## src/rtl/vc_input_unit.sv

```systemverilog
// ---------------------------------------------------------------------------
// vc_input_unit
//
// Router input port with one circular flit FIFO and one packet-tracking FSM
// per virtual channel. Each VC requests the switch while it holds a routable
// packet. One flit per cycle is popped: either the lowest-index granted VC or,
// when nothing is granted, a stray non-head flit sitting at the front of an
// idle VC. Popped flits leave through a registered output stage and each pop
// returns one credit upstream on the following cycle.
//
// Parameters
//   FLIT_SIZE : flit width; the top two bits carry the flit type
//   NUM_VC    : number of virtual channels (2..8)
//   VC_DEPTH  : flits per VC buffer (power of two, >= 2)
//
// Ports
//   clk            : clock, all state changes on the rising edge
//   reset_n        : asynchronous active-low reset
//   i_flit_valid   : upstream flit strobe
//   i_flit         : upstream flit
//   i_flit_vc      : target VC of i_flit
//   i_switch_gnt   : switch allocator grant, one bit per VC
//   o_switch_req   : per-VC switch request
//   o_flit_valid   : registered flit strobe to the crossbar
//   o_flit         : flit to the crossbar (holds when o_flit_valid is low)
//   o_flit_vc      : VC of o_flit
//   o_credit_valid : one-cycle credit return pulse
//   o_credit_vc    : VC whose buffer slot was freed
//   o_vc_state     : per-VC FSM state, VC v in bits [2v+1:2v]
//   o_overflow     : sticky, a flit arrived for a full VC and was dropped
//   o_proto_err    : sticky, a non-head flit was discarded from an idle VC
// ---------------------------------------------------------------------------
module vc_input_unit #(
  parameter int FLIT_SIZE = 34,
  parameter int NUM_VC    = 2,
  parameter int VC_DEPTH  = 4,
  localparam int VC_W     = (NUM_VC > 1) ? $clog2(NUM_VC) : 1
) (
  input  logic                 clk,
  input  logic                 reset_n,
  input  logic                 i_flit_valid,
  input  logic [FLIT_SIZE-1:0] i_flit,
  input  logic [VC_W-1:0]      i_flit_vc,
  input  logic [NUM_VC-1:0]    i_switch_gnt,
  output logic [NUM_VC-1:0]    o_switch_req,
  output logic                 o_flit_valid,
  output logic [FLIT_SIZE-1:0] o_flit,
  output logic [VC_W-1:0]      o_flit_vc,
  output logic                 o_credit_valid,
  output logic [VC_W-1:0]      o_credit_vc,
  output logic [2*NUM_VC-1:0]  o_vc_state,
  output logic                 o_overflow,
  output logic                 o_proto_err
);

  localparam int PTR_W = $clog2(VC_DEPTH);
  localparam int CNT_W = $clog2(VC_DEPTH + 1);

  // Flit type encodings (BODY is 2'b00; it is recognised as "bit 1 clear").
  localparam logic [1:0] FT_HEAD      = 2'b10;
  localparam logic [1:0] FT_TAIL      = 2'b01;
  localparam logic [1:0] FT_HEAD_TAIL = 2'b11;

  typedef enum logic [1:0] {
    ST_IDLE   = 2'd0,
    ST_REQ    = 2'd1,
    ST_ACTIVE = 2'd2
  } vc_state_e;

  // Buffer storage carries data only and is never reset.
  logic [FLIT_SIZE-1:0] mem_q    [NUM_VC][VC_DEPTH];

  logic [PTR_W-1:0]     wr_ptr_q [NUM_VC];
  logic [PTR_W-1:0]     wr_ptr_d [NUM_VC];
  logic [PTR_W-1:0]     rd_ptr_q [NUM_VC];
  logic [PTR_W-1:0]     rd_ptr_d [NUM_VC];
  logic [CNT_W-1:0]     cnt_q    [NUM_VC];
  logic [CNT_W-1:0]     cnt_d    [NUM_VC];
  vc_state_e            state_q  [NUM_VC];
  vc_state_e            state_d  [NUM_VC];

  logic [FLIT_SIZE-1:0] head_flit [NUM_VC];
  logic [1:0]           head_type [NUM_VC];

  logic [NUM_VC-1:0]    not_empty;
  logic [NUM_VC-1:0]    full;
  logic [NUM_VC-1:0]    wr_en;
  logic [NUM_VC-1:0]    switch_req;
  logic [NUM_VC-1:0]    disc_cand;
  logic [NUM_VC-1:0]    gnt_vld;
  logic [NUM_VC-1:0]    gnt_oh;
  logic [NUM_VC-1:0]    disc_oh;
  logic [NUM_VC-1:0]    pop_oh;
  logic                 gnt_any;
  logic                 pop_any;
  logic                 ovf_hit;
  logic                 perr_hit;
  logic [VC_W-1:0]      pop_vc;
  logic [FLIT_SIZE-1:0] pop_flit;

  logic                 flit_valid_q;
  logic [FLIT_SIZE-1:0] flit_q;
  logic [VC_W-1:0]      flit_vc_q;
  logic                 credit_valid_q;
  logic [VC_W-1:0]      credit_vc_q;
  logic                 overflow_q;
  logic                 proto_err_q;

  // Per-VC status: head of buffer, occupancy flags, request and write enables.
  // The full check uses the count before any pop this cycle, so a write into
  // a full VC is dropped even if that VC is popped at the same edge.
  always_comb begin
    ovf_hit = 1'b0;
    for (int v = 0; v < NUM_VC; v++) begin
      head_flit[v]  = mem_q[v][rd_ptr_q[v]];
      head_type[v]  = head_flit[v][FLIT_SIZE-1 -: 2];
      not_empty[v]  = (cnt_q[v] != '0);
      full[v]       = (cnt_q[v] == CNT_W'(VC_DEPTH));
      switch_req[v] = (state_q[v] == ST_REQ) ||
                      ((state_q[v] == ST_ACTIVE) && not_empty[v]);
      // BODY (00) and TAIL (01) both have bit 1 clear.
      disc_cand[v]  = (state_q[v] == ST_IDLE) && not_empty[v] && !head_type[v][1];
      wr_en[v]      = i_flit_valid && (i_flit_vc == VC_W'(v)) && !full[v];
      if (i_flit_valid && (i_flit_vc == VC_W'(v)) && full[v]) begin
        ovf_hit = 1'b1;
      end
    end
  end

  // Pop arbitration: only grants that meet an active request count, the
  // lowest such VC wins (x & -x isolates the lowest set bit), and an idle-VC
  // discard only uses the pop slot when no grant claimed it.
  always_comb begin
    gnt_vld  = i_switch_gnt & switch_req;
    gnt_oh   = gnt_vld & (~gnt_vld + NUM_VC'(1));
    disc_oh  = disc_cand & (~disc_cand + NUM_VC'(1));
    gnt_any  = |gnt_vld;
    pop_oh   = gnt_any ? gnt_oh : disc_oh;
    pop_any  = |pop_oh;
    perr_hit = !gnt_any && (|disc_oh);
    pop_vc   = '0;
    pop_flit = '0;
    for (int v = 0; v < NUM_VC; v++) begin
      if (pop_oh[v]) begin
        pop_vc   = VC_W'(v);
        pop_flit = head_flit[v];
      end
    end
  end

  // Next-state for pointers, counts and the per-VC packet FSM. In REQ and
  // ACTIVE a pop can only come from a grant, so pop_oh marks a granted pop.
  always_comb begin
    for (int v = 0; v < NUM_VC; v++) begin
      wr_ptr_d[v] = wr_ptr_q[v] + PTR_W'(wr_en[v]);
      rd_ptr_d[v] = rd_ptr_q[v] + PTR_W'(pop_oh[v]);
      cnt_d[v]    = cnt_q[v] + CNT_W'(wr_en[v]) - CNT_W'(pop_oh[v]);
      state_d[v]  = state_q[v];
      case (state_q[v])
        ST_IDLE: begin
          if (not_empty[v] && ((head_type[v] == FT_HEAD) || (head_type[v] == FT_HEAD_TAIL))) begin
            state_d[v] = ST_REQ;
          end
        end
        ST_REQ: begin
          if (pop_oh[v]) begin
            state_d[v] = (head_type[v] == FT_HEAD_TAIL) ? ST_IDLE : ST_ACTIVE;
          end
        end
        ST_ACTIVE: begin
          if (pop_oh[v] && (head_type[v] == FT_TAIL)) begin
            state_d[v] = ST_IDLE;
          end
        end
        default: state_d[v] = ST_IDLE;
      endcase
    end
  end

  always_ff @(posedge clk) begin
    for (int v = 0; v < NUM_VC; v++) begin
      if (wr_en[v]) begin
        mem_q[v][wr_ptr_q[v]] <= i_flit;
      end
    end
  end

  always_ff @(posedge clk or negedge reset_n) begin
    if (!reset_n) begin
      for (int v = 0; v < NUM_VC; v++) begin
        wr_ptr_q[v] <= '0;
        rd_ptr_q[v] <= '0;
        cnt_q[v]    <= '0;
        state_q[v]  <= ST_IDLE;
      end
      flit_valid_q   <= 1'b0;
      flit_q         <= '0;
      flit_vc_q      <= '0;
      credit_valid_q <= 1'b0;
      credit_vc_q    <= '0;
      overflow_q     <= 1'b0;
      proto_err_q    <= 1'b0;
    end else begin
      for (int v = 0; v < NUM_VC; v++) begin
        wr_ptr_q[v] <= wr_ptr_d[v];
        rd_ptr_q[v] <= rd_ptr_d[v];
        cnt_q[v]    <= cnt_d[v];
        state_q[v]  <= state_d[v];
      end
      // Output stage: flit and credit appear one cycle after the pop.
      flit_valid_q <= gnt_any;
      if (gnt_any) begin
        flit_q    <= pop_flit;
        flit_vc_q <= pop_vc;
      end
      credit_valid_q <= pop_any;
      if (pop_any) begin
        credit_vc_q <= pop_vc;
      end
      if (ovf_hit) begin
        overflow_q <= 1'b1;
      end
      if (perr_hit) begin
        proto_err_q <= 1'b1;
      end
    end
  end

  always_comb begin
    o_vc_state = '0;
    for (int v = 0; v < NUM_VC; v++) begin
      o_vc_state[2*v +: 2] = state_q[v];
    end
  end

  assign o_switch_req   = switch_req;
  assign o_flit_valid   = flit_valid_q;
  assign o_flit         = flit_q;
  assign o_flit_vc      = flit_vc_q;
  assign o_credit_valid = credit_valid_q;
  assign o_credit_vc    = credit_vc_q;
  assign o_overflow     = overflow_q;
  assign o_proto_err    = proto_err_q;

endmodule

```

## config.mk

```make
export PLATFORM = ihp-sg13g2
export DESIGN_NAME = vc_input_unit
export DESIGN_NICKNAME = d
export VERILOG_FILES = /design/src/rtl/vc_input_unit.sv
export SDC_FILE = /design/constraint.sdc
export NUM_CORES = 1
export LEC_CHECK = 0
export CAP_MARGIN = 20
export CORE_MARGIN = 20
export CORE_UTILIZATION = 54
export DETAILED_ROUTE_END_ITERATION = 10
export DONT_BUFFER_PORTS = 1
export PLACE_DENSITY = 0.73
export SKIP_CTS_REPAIR_TIMING = 1
export SYNTH_ARGS = -nofsm -noshare
export SYNTH_HDL_FRONTEND = slang
export SYNTH_SLANG_ARGS = --single-unit
```

## constraint.sdc

```tcl
create_clock -name clk -period 1.7 [get_ports clk]
set_clock_uncertainty 0.2 [all_clocks]
set_input_delay 0.34 -clock clk [delete_from_list [all_inputs] [get_ports clk]]
set_output_delay 0.34 -clock clk [all_outputs]
set_load 0.02 [all_outputs]
```

==> results.md, run 1 <==
- Arrival time at the worst endpoint: 1.07 ns
- Yosys top cell by area: dfrbpq_1
- Post-route ant nets: 0
- Critical path type: reg2out
- Seq/Total Area, Yosys: 0.601
- Drt wl/cell: 31.8 µm
- Placed instance area: 29000 µm²
- Power Density: 998 nW/µm²
- CP max stage cell: dfrbpq_1
- CP cell instances: nor3_2, or3_1, nand2_1, buf_2
- Seq cells post-synth: 330
- Maximum operating frequency: 621 MHz
- Leak pwr: 1.31 µW
- PnR worst setup slack: 0.0910 ns
- Worst VDD drop: 13.9 mV
- P&R area growth vs syn: 19.3%
- CP max FO: 4
- First-pass DRT Iterations: 4
- Die Height: 263 µm
- I/O Buffers: 0
- DRC: 0
- Mapped Area: 26900 µm²
- Most frequent cells in the layout: dfrbpq_1 (330), mux2_1 (279), tiehi (272), mux4_1 (68), buf_1 (57)
- Syn Inst Count: 999
- Register area: 16200 µm²
- Fraction of layout cells with a size suffix above 1: 0.0936
- Maximum buffer depth of the clock tree: 3
- Largest net degree at the start of global routing: 59
- Final instance area: 32100 µm²
- Starting density of the core: 0.551
- Post-Layout Cell Count: 1378
- DP Wirelength: 31.9 mm
- Root Driver: buf_8
- Final-report hold violation count: 0
- Commonest non-fill, non-tap cell in the layout: dfrbpq_1
- RSZ-0062 raised after global routing: yes
- Via count: 8195
- FILL cells: 2093
- Setup crit end kind: output port
- Routability cong.: 0.493
- Synth area leaders: dfrbpq_1 (60%), mux2_1 (19%), mux4_1 (9.6%)
- Number of H-tree levels: 3
- Clock Pin Slew Worst Setup and Hold Paths: 0.02 ns
- Post-place setup slack: 0.0606 ns
- Row count: 58
- Initial antenna violation count: 0
- Core area: 48800 µm²
- Synth cell types: 31
- WL final: 43.8 mm
- Slowest stage delay, CP: 0.21 ns
- Die X-Extent: 263 µm
- Status: finished, violations left
- Vias in the first global route: 8866
- Final net count: 1413
- Mean post-synth cell area: 26.9 µm²
- Critical path startpoint category: flop
- Failing checks: max-fanout violations
- CTS tree: done
- Placed insts: 1281
- Antenna cells: 0
- Yosys top cell area share: 0.601
- Multi-input combinational cell area: 9710 µm²
- Hold Slack: 0.0196 ns
- Boundary pin count: 86
- Fin crit share: 0.946
- YS warnings: 1
- Final Critical Period: 1.61 ns
- Tapcell count: 0
- GRT overflow: 0
- Slew Viols, Final: 0
- Die Footprint: 69300 µm²
- First-iteration detailed-routing DRC count: 287
- Slew headroom: 0.762
- Worst Hold Class: in2reg
- Setup TNS: 0 ns
- Max-Cap Viols: 0
- First-pass GRT wire length: 66.8 mm
- CTS Buf Count: 51
- Max-fanout violation count: 2
- Clk Latency, worst-skew pair: 0.32 ns
- Global-route usage over all layers: 0.0835
- # clock sinks: 330
- DR vias/cell: 5.95
- Worst Path Required: 1.16 ns
- Setup Viol. Count Final: 0
- Worst-margin pin slew: 0.596 ns
[worst max-delay path: cells and delay by family (launching register included)]
| family | cells | cell delay [ns] |
|---|---|---|
| flops | 1 | 0.21 |
| simple gates | 3 | 0.40 |
| buf+inv | 1 | 0.14 |
[flip-flops by register name (all words and copies together) (netlist names)]
register and count:
o_flit_valid 1, wr_ptr_q 4, o_credit_valid 1, o_flit_vc 1
rd_ptr_q 4, o_flit 34, cnt_q 6, mem_q 272
o_credit_vc 1, o_proto_err 1, o_vc_state 4, o_overflow 1
[metrics by stage]
| step | util | power [µW] |
|---|---|---|
| detailed placement | 0.593 | 25200 |
| global placement | 0.593 | 25000 |
| floorplan | - | 23400 |
| CTS | 0.643 | 32100 |
| global route | 0.657 | 33300 |
| finish | 0.657 | 32000 |
[cell usage after synthesis (all sizes together)]
cell / count
a21o: 4
and2: 1
a21oi: 39
nand3: 5
or2: 4
a22oi: 2
nand2: 45
buf: 103
nor2: 5
nand2b: 10
tiehi: 1
xor2: 3
inv: 3
nor3: 6
xnor2: 13
and3: 1
o21ai: 36
a221oi: 1
nor2b: 35
mux2: 279
or3: 1
nor4: 2
dfrbpq: 330
nand3b: 2
mux4: 68
[metal layers]
metal   routed length, µm  up-vias  GRT usage  share of wire
Metal1                  -     4419          -              -
Metal2              23900     3702      0.206           0.55
Metal4                514        2          0          0.012
Metal5                  5        -          0        0.00011
Metal3              19400       72      0.135           0.44
[power by group]
group	switching [µW]	internal, µW	total (µW)
combinational	2800	4930	7730
clock	2260	4550	6810
sequential	1680	15800	17500
[final timing paths]
path                                            to  slack [ns]                     from  cells past startpoint
max                                o_switch_req[0]        0.09       cnt_q[4]$_DFF_PN0_                      4
min                         o_overflow$_DFFE_PN0P_        0.02                i_flit_vc                      2
max reg2reg                 o_flit[27]$_DFFE_PN0P_        0.09       cnt_q[5]$_DFF_PN0_                      8
min reg2reg                mem_q[0][238]$_DFFE_PP_        0.11  mem_q[0][238]$_DFFE_PP_                      1
max in group asynchronous       cnt_q[4]$_DFF_PN0_        0.28                  reset_n                      2
min in group asynchronous    rd_ptr_q[2]$_DFF_PN0_        0.85                  reset_n                      1
[cells by family after synthesis]
family | after synthesis | synth area share
DFF | 330 | 0.601
xor gates and xnor gates | 16 | 0.00863
AOI/OAI and AO/OA | 82 | 0.0289
buffers and inverters | 106 | 0.0386
and+or+nand+nor | 117 | 0.0381
other | 1 | 0.000270
muxes | 347 | 0.284
[area by class of cell]
| type | instances | area share |
|---|---|---|
| Sequential cell | 330 | 0.504 |
| Inverter | 3 | 0.000509 |
| Multi-Input combinational cell | 562 | 0.303 |
| Timing Repair Buffer | 153 | 0.0560 |
| Tie cell | 272 | 0.0615 |
| Clock buffer | 58 | 0.0759 |
Power figures use the tool's default switching activity.
==> run 2, diff against run 1 <==
- REMOVE_ABC_BUFFERS: not set -> 1
==> results.md, run 2 (synthesis results as in run 1) <==
- Number of H-tree levels: 3 (unchanged)
- Placed insts: 1277 (was 1281)
- Maximum operating frequency: 625 MHz (was 621 MHz)
- Status: finished, violations left (unchanged)
- RR Startpoint: rd_ptr_q[2]$_DFF_PN0_ (was cnt_q[5]$_DFF_PN0_)
- Seq pwr share: 0.545 (was 0.546)
- Multi-input combinational cell area: 9700 µm² (was 9710 µm²)
- CP max FO: 8 (was 4)
- Psw: 6740 µW (about the same)
- P&R area growth vs syn: 19.1% (was 19.3%)
- Setup Viol. Count Final: 0 (unchanged)
- CTS Buf Count: 51 (unchanged)
- Register area: 16200 µm² (unchanged)
- Most frequent cells in the layout: dfrbpq_1 (330), mux2_1 (279), tiehi (272), mux4_1 (68), buf_1 (54) (was dfrbpq_1 (330), mux2_1 (279), tiehi (272), mux4_1 (68), buf_1 (57))
- Clock network fraction of design power: 0.213 (about the same)
- Setup crit end kind: flop (was output port)
- Core area: 48800 µm² (unchanged)
- DP Wirelength: 31.9 mm (about the same)
- Commonest non-fill, non-tap cell in the layout: dfrbpq_1 (unchanged)
- Total power: 32000 µW (about the same)
- Logic gate share of total power: 0.242 (was 0.241)
- Power Density: 998 nW/µm² (about the same)
- Row count: 58 (unchanged)
- Vias in the first global route: 9029 (was 8866)
- Detail Route Metal4 WL: 315 µm (was 514 µm)
- Critical path type: reg2reg (was reg2out)
- Maximum buffer depth of the clock tree: 3 (unchanged)
- Worst Hold Class: in2async (was in2reg)
- CTS tree: done (unchanged)
- Drt wl/cell: 31.6 µm (was 31.8 µm)
- Arrival time at the worst endpoint: 1.59 ns (was 1.07 ns)
- DRC: 0 (unchanged)
- Worst VDD drop: 9.30 mV (was 13.9 mV)
- First-iteration detailed-routing DRC count: 253 (was 287)
- PnR worst setup slack: 0.101 ns (was 0.0910 ns)
- Post-route ant nets: 0 (unchanged)
- First-pass DRT Iterations: 4 (unchanged)
- Fin crit share: 0.940 (was 0.946)
- Global-route usage over all layers: 0.0824 (was 0.0835)
- Die X-Extent: 263 µm (unchanged)
- Final Critical Period: 1.60 ns (was 1.61 ns)
- Crit Reg-Reg Endpoint: o_flit[7]$_DFFE_PN0P_ (was o_flit[27]$_DFFE_PN0P_)
- GRT overflow: 0 (unchanged)
- Worst reg2reg setup slack: 0.10 ns (was 0.09 ns)
- Max FFs per register: 272 (unchanged)
- Slew headroom: 0.766 (was 0.762)
- Die Footprint: 69300 µm² (unchanged)
- Worst Path Required: 1.69 ns (was 1.16 ns)
- Final net count: 1410 (was 1413)
- Starting density of the core: 0.551 (unchanged)
- Cell-internal power: 25300 µW (about the same)
- Reg2Reg Depth: 6 (was 8)
- DR WL Metal3: 20.2 mm (was 19.4 mm)
- FILL cells: 2113 (was 2093)
- Post-Layout Cell Count: 1375 (was 1378)
- Leak pwr: 1.31 µW (about the same)
- Boundary pin count: 86 (unchanged)
- Clock Pin Slew Worst Setup and Hold Paths: 0.03 ns (was 0.02 ns)
- Tapcell count: 0 (unchanged)
- First-pass GRT wire length: 66.5 mm (was 66.8 mm)
- Wl on Metal2: 23.0 mm (was 23.9 mm)
- Final core utilization: 0.656 (was 0.657)
- Max-fanout violation count: 2 (unchanged)
- Die Height: 263 µm (unchanged)
- WL final: 43.4 mm (was 43.8 mm)
- Via count: 8220 (was 8195)
- Routability cong.: 0.502 (was 0.493)
- Failing checks: max-fanout violations (unchanged)
- Antenna cells: 0 (unchanged)
- Final-report hold violation count: 0 (unchanged)
- Largest net degree at the start of global routing: 59 (unchanged)
- Fraction of layout cells with a size suffix above 1: 0.0909 (was 0.0936)
- Net switching share of the total power: 0.211 (about the same)
- Clk Latency, worst-skew pair: 0.32 ns (about the same)
- CP Launch Point: rd_ptr_q[2]$_DFF_PN0_ (was cnt_q[4]$_DFF_PN0_)
- I/O Buffers: 0 (unchanged)
- Root Driver: buf_8 (unchanged)
- Worst-margin pin slew: 0.588 ns (was 0.596 ns)
- RSZ-0062 raised after global routing: no (was yes)
- Max-Cap Viols: 0 (unchanged)
- Worst Setup EP: o_flit[7]$_DFFE_PN0P_ (was o_switch_req[0])
- DR vias/cell: 5.98 (was 5.95)
- Post-place setup slack: 0.0284 ns (was 0.0606 ns)
- # clock sinks: 330 (unchanged)
- Initial antenna violation count: 0 (unchanged)
- Critical path startpoint category: flop (unchanged)
- Slew Viols, Final: 0 (unchanged)
==> run 2: cell types whose count changed in the layout (fill, tap and decap cells not counted), sizes merged <==
cell,before,now
dlygate4sd3,37,38
buf,174,170
==> run 2: power by group through the flow <==
stage	sequential, µW	combinational (µW)	clock (µW)
6_report	17400	7730	6820
5_1_grt	17800	8330	7160
4_1_cts	17500	7610	6910
3_5_place_dp	17600	7540	0
3_3_place_gp	17500	7420	0
2_1_floorplan	17400	6110	0
==> run 2: critical path, stage by stage, from the launching register on <==
cell	delay, ns
dfrbpq_1	0.20
buf_2	0.17
buf_1	0.21
buf_2	0.27
mux4_1	0.31
nand2_1	0.06
o21ai_1	0.04
==> run 2: per-layer routing <==
layer | track usage | share of wire
Metal4 | 0 | 0.0073
Metal2 | 0.195 | 0.53
Metal5 | 0 | 0
Metal3 | 0.140 | 0.46
==> run 2: area by class of cell <==
class | count | share of cell area
sequential | 330 | 0.504
multi-input combinational | 562 | 0.303
clock buffer | 58 | 0.0760
tie | 272 | 0.0616
timing repair buffer | 150 | 0.0548
inverter | 3 | 0.000510
==> run 2: how the worst min path moves through the flow <==
stage,startpoint,to,depth (start not counted)
6_report,reset_n,o_vc_state[2]$_DFFE_PN0P_,1
5_1_grt,reset_n,o_flit[3]$_DFFE_PN0P_,1
4_1_cts,i_switch_gnt[0],o_vc_state[0]$_DFFE_PN0P_,1
3_5_place_dp,cnt_q[4]$_DFF_PN0_,cnt_q[4]$_DFF_PN0_,1
3_3_place_gp,o_vc_state[3]$_DFFE_PN0P_,o_vc_state[2]$_DFFE_PN0P_,1
2_1_floorplan,wr_ptr_q[2]$_DFF_PN0_,wr_ptr_q[2]$_DFF_PN0_,1
==> run 2: through the flow <==
stage / area (µm²) / hold slack (ns) / setup TNS [ns]
floorplan: 27800 / 0.0845 / -199.43
global placement: 28900 / 0.0927 / 0
detailed placement: 28900 / 0.107 / 0
CTS: 31400 / -0.122 / 0
global route: 32000 / 0.0100 / 0
finish: 32000 / 0.0538 / 0
==> run 3, diff against run 2 <==
- CAP_MARGIN: 20 -> not set
- CORE_MARGIN: 20 -> 35
- PLACE_DENSITY: 0.73 -> 0.77
==> results.md, run 3 (synthesis results as in run 1) <==
- Slew headroom: 0.816 (was 0.766)
- Grt Metal4 use: 0 (unchanged)
- Commonest non-fill, non-tap cell in the layout: dfrbpq_1 (unchanged)
- Setup crit end kind: flop (unchanged)
- Initial antenna violation count: 0 (unchanged)
- Worst Hold Class: in2reg (was in2async)
- Slew Viols, Final: 0 (unchanged)
- Failing checks: max-fanout violations (unchanged)
- Total power: 32100 µW (was 32000 µW)
- Number of H-tree levels: 3 (unchanged)
- Row count: 58 (unchanged)
- Post-Layout Cell Count: 1392 (was 1375)
- Placed insts: 1284 (was 1277)
- Global-route usage over all layers: 0.0670 (was 0.0824)
- DRC: 0 (unchanged)
- Boundary pin count: 86 (unchanged)
- CTS Buf Count: 51 (unchanged)
- Largest net degree at the start of global routing: 59 (unchanged)
- Post-place setup slack: 0.0404 ns (was 0.0284 ns)
- Die Height: 293 µm (was 263 µm)
- Worst VDD drop: 10.1 mV (was 9.30 mV)
- Max FFs per register: 272 (unchanged)
- CP cell instances: mux4_1, nor4_2, nand2b_1, a21oi_2, buf_1, nand2_1, xnor2_1 (was buf_2, buf_1, buf_2, mux4_1, nand2_1, o21ai_1)
- CTS tree: done (unchanged)
- Maximum operating frequency: 627 MHz (was 625 MHz)
- Clk Latency, worst-skew pair: 0.32 ns (about the same)
- DP Wirelength: 32.9 mm (was 31.9 mm)
- FILL cells: 2095 (was 2113)
- Placed instance area: 29000 µm² (was 28900 µm²)
- Final Critical Period: 1.59 ns (was 1.60 ns)
- Maximum buffer depth of the clock tree: 3 (unchanged)
- First-pass DRT Iterations: 4 (unchanged)
- Worst reg2reg setup slack: 0.11 ns (was 0.10 ns)
- Final net count: 1427 (was 1410)
- Root Driver: buf_8 (unchanged)
- First-pass GRT wire length: 67.0 mm (was 66.5 mm)
- Drt wl/cell: 32.5 µm (was 31.6 µm)
- Antenna cells: 0 (unchanged)
- Grt Metal2 use: 0.157 (was 0.195)
- Max-fanout violation count: 4 (was 2)
- Critical path startpoint category: flop (unchanged)
- Most frequent cells in the layout: dfrbpq_1 (330), mux2_1 (279), tiehi (272), buf_1 (71), mux4_1 (68) (was dfrbpq_1 (330), mux2_1 (279), tiehi (272), mux4_1 (68), buf_1 (54))
- Die Footprint: 86000 µm² (was 69300 µm²)
- Final instance area: 32200 µm² (was 32000 µm²)
- WL final: 45.3 mm (was 43.4 mm)
- Setup Viol. Count Final: 0 (unchanged)
- Power Density: 996 nW/µm² (was 998 nW/µm²)
- PnR worst setup slack: 0.105 ns (was 0.101 ns)
- Final-report hold violation count: 0 (unchanged)
- Setup TNS: 0 ns (unchanged)
- Post-route ant nets: 0 (unchanged)
- # clock sinks: 330 (unchanged)
- Critical path type: reg2reg (unchanged)
- Leak pwr: 1.31 µW (about the same)
- Fin crit share: 0.938 (was 0.940)
- I/O Buffers: 0 (unchanged)
- Clock Pin Slew Worst Setup and Hold Paths: 0.03 ns (about the same)
- Worst-margin pin slew: 0.461 ns (was 0.588 ns)
- P&R area growth vs syn: 19.7% (was 19.1%)
- DR vias/cell: 5.91 (was 5.98)
- Core area: 48800 µm² (unchanged)
- Fraction of layout cells with a size suffix above 1: 0.0855 (was 0.0909)
- GRT overflow: 0 (unchanged)
- First-iteration detailed-routing DRC count: 249 (was 253)
- Starting density of the core: 0.551 (unchanged)
- CP max stage cell: mux4_1 (unchanged)
- Vias in the first global route: 8949 (was 9029)
- Routability cong.: 0.507 (was 0.502)
- Most used routing layer: Metal2 (unchanged)
- Slowest stage delay, CP: 0.31 ns (about the same)
- Status: finished, violations left (unchanged)
- Tapcell count: 0 (unchanged)
- Metal3 global-route usage: 0.115 (was 0.140)
- Worst Path Required: 1.69 ns (about the same)
- Max-Cap Viols: 0 (unchanged)
- Via count: 8231 (was 8220)
- CP max FO: 6 (was 8)
- Die X-Extent: 293 µm (was 263 µm)
- Arrival time at the worst endpoint: 1.59 ns (about the same)
run 3: cell count changes in the layout (fill, tap and decap cells not counted):
| cell | delta |
|---|---|
| buf_8 | +1 |
| buf_1 | +17 |
| buf_16 | -1 |
| dlygate4sd3_1 | +5 |
| a21oi_1 | +1 |
| buf_2 | -7 |
| buf_4 | +2 |
| a21oi_2 | -1 |
run 3: critical path: cells and delay by family (launching register included):
family                    cells  cell delay, ns
muxes                         1            0.31
and+or+nand+nor               3            0.34
AOI/OAI and AO/OA             1            0.17
xor gates and xnor gates      1            0.11
buffers and inverters         1            0.15
DFF                           1            0.20
run 3: path summary, 6_finish.rpt:
path                                      startpoint                        end  cells after the start
hold / removal                          i_flit_valid      wr_ptr_q[0]$_DFF_PN0_                      3
hold reg to reg            o_vc_state[3]$_DFFE_PN0P_  o_vc_state[2]$_DFFE_PN0P_                      1
setup reg to reg               rd_ptr_q[0]$_DFF_PN0_      rd_ptr_q[1]$_DFF_PN0_                      7
min in group asynchronous                    reset_n    o_proto_err$_DFFE_PN0P_                      1
max in group asynchronous                    reset_n     o_flit[29]$_DFFE_PN0P_                      1
setup / recovery               rd_ptr_q[0]$_DFF_PN0_      rd_ptr_q[1]$_DFF_PN0_                      7
run 3: final cells by class:
type                    instances  area (µm²)  share of cell area
repair buffers                167        1910              0.0592
flip-flops and latches        330       16200               0.502
tie cells                     272        1970              0.0613
clock buffers                  58        2430              0.0756
multi-input cells             562        9690               0.301
inverters                       3        16.3            0.000507
run 3: power by group:
group          internal (µW)  switching [µW]  total, µW
Combinational           4930            2820       7750
Clock                   4550            2260       6810
Sequential             15800            1690      17500
run 3: per-stage QoR:
stage | util | hold slack [ns]
5_1_grt | 0.659 | 0.0606
6_report | 0.659 | 0.0877
2_1_floorplan | - | 0.0845
3_3_place_gp | 0.593 | 0.0990
3_5_place_dp | 0.593 | 0.108
4_1_cts | 0.643 | -0.115
run 3: routing by layer:
metal,share of wire,vias to the layer above,routed length [µm]
Metal1,-,4429,-
Metal4,0.0040,0,182
Metal3,0.46,42,20900
Metal2,0.53,3760,24200
Metal5,0,-,0
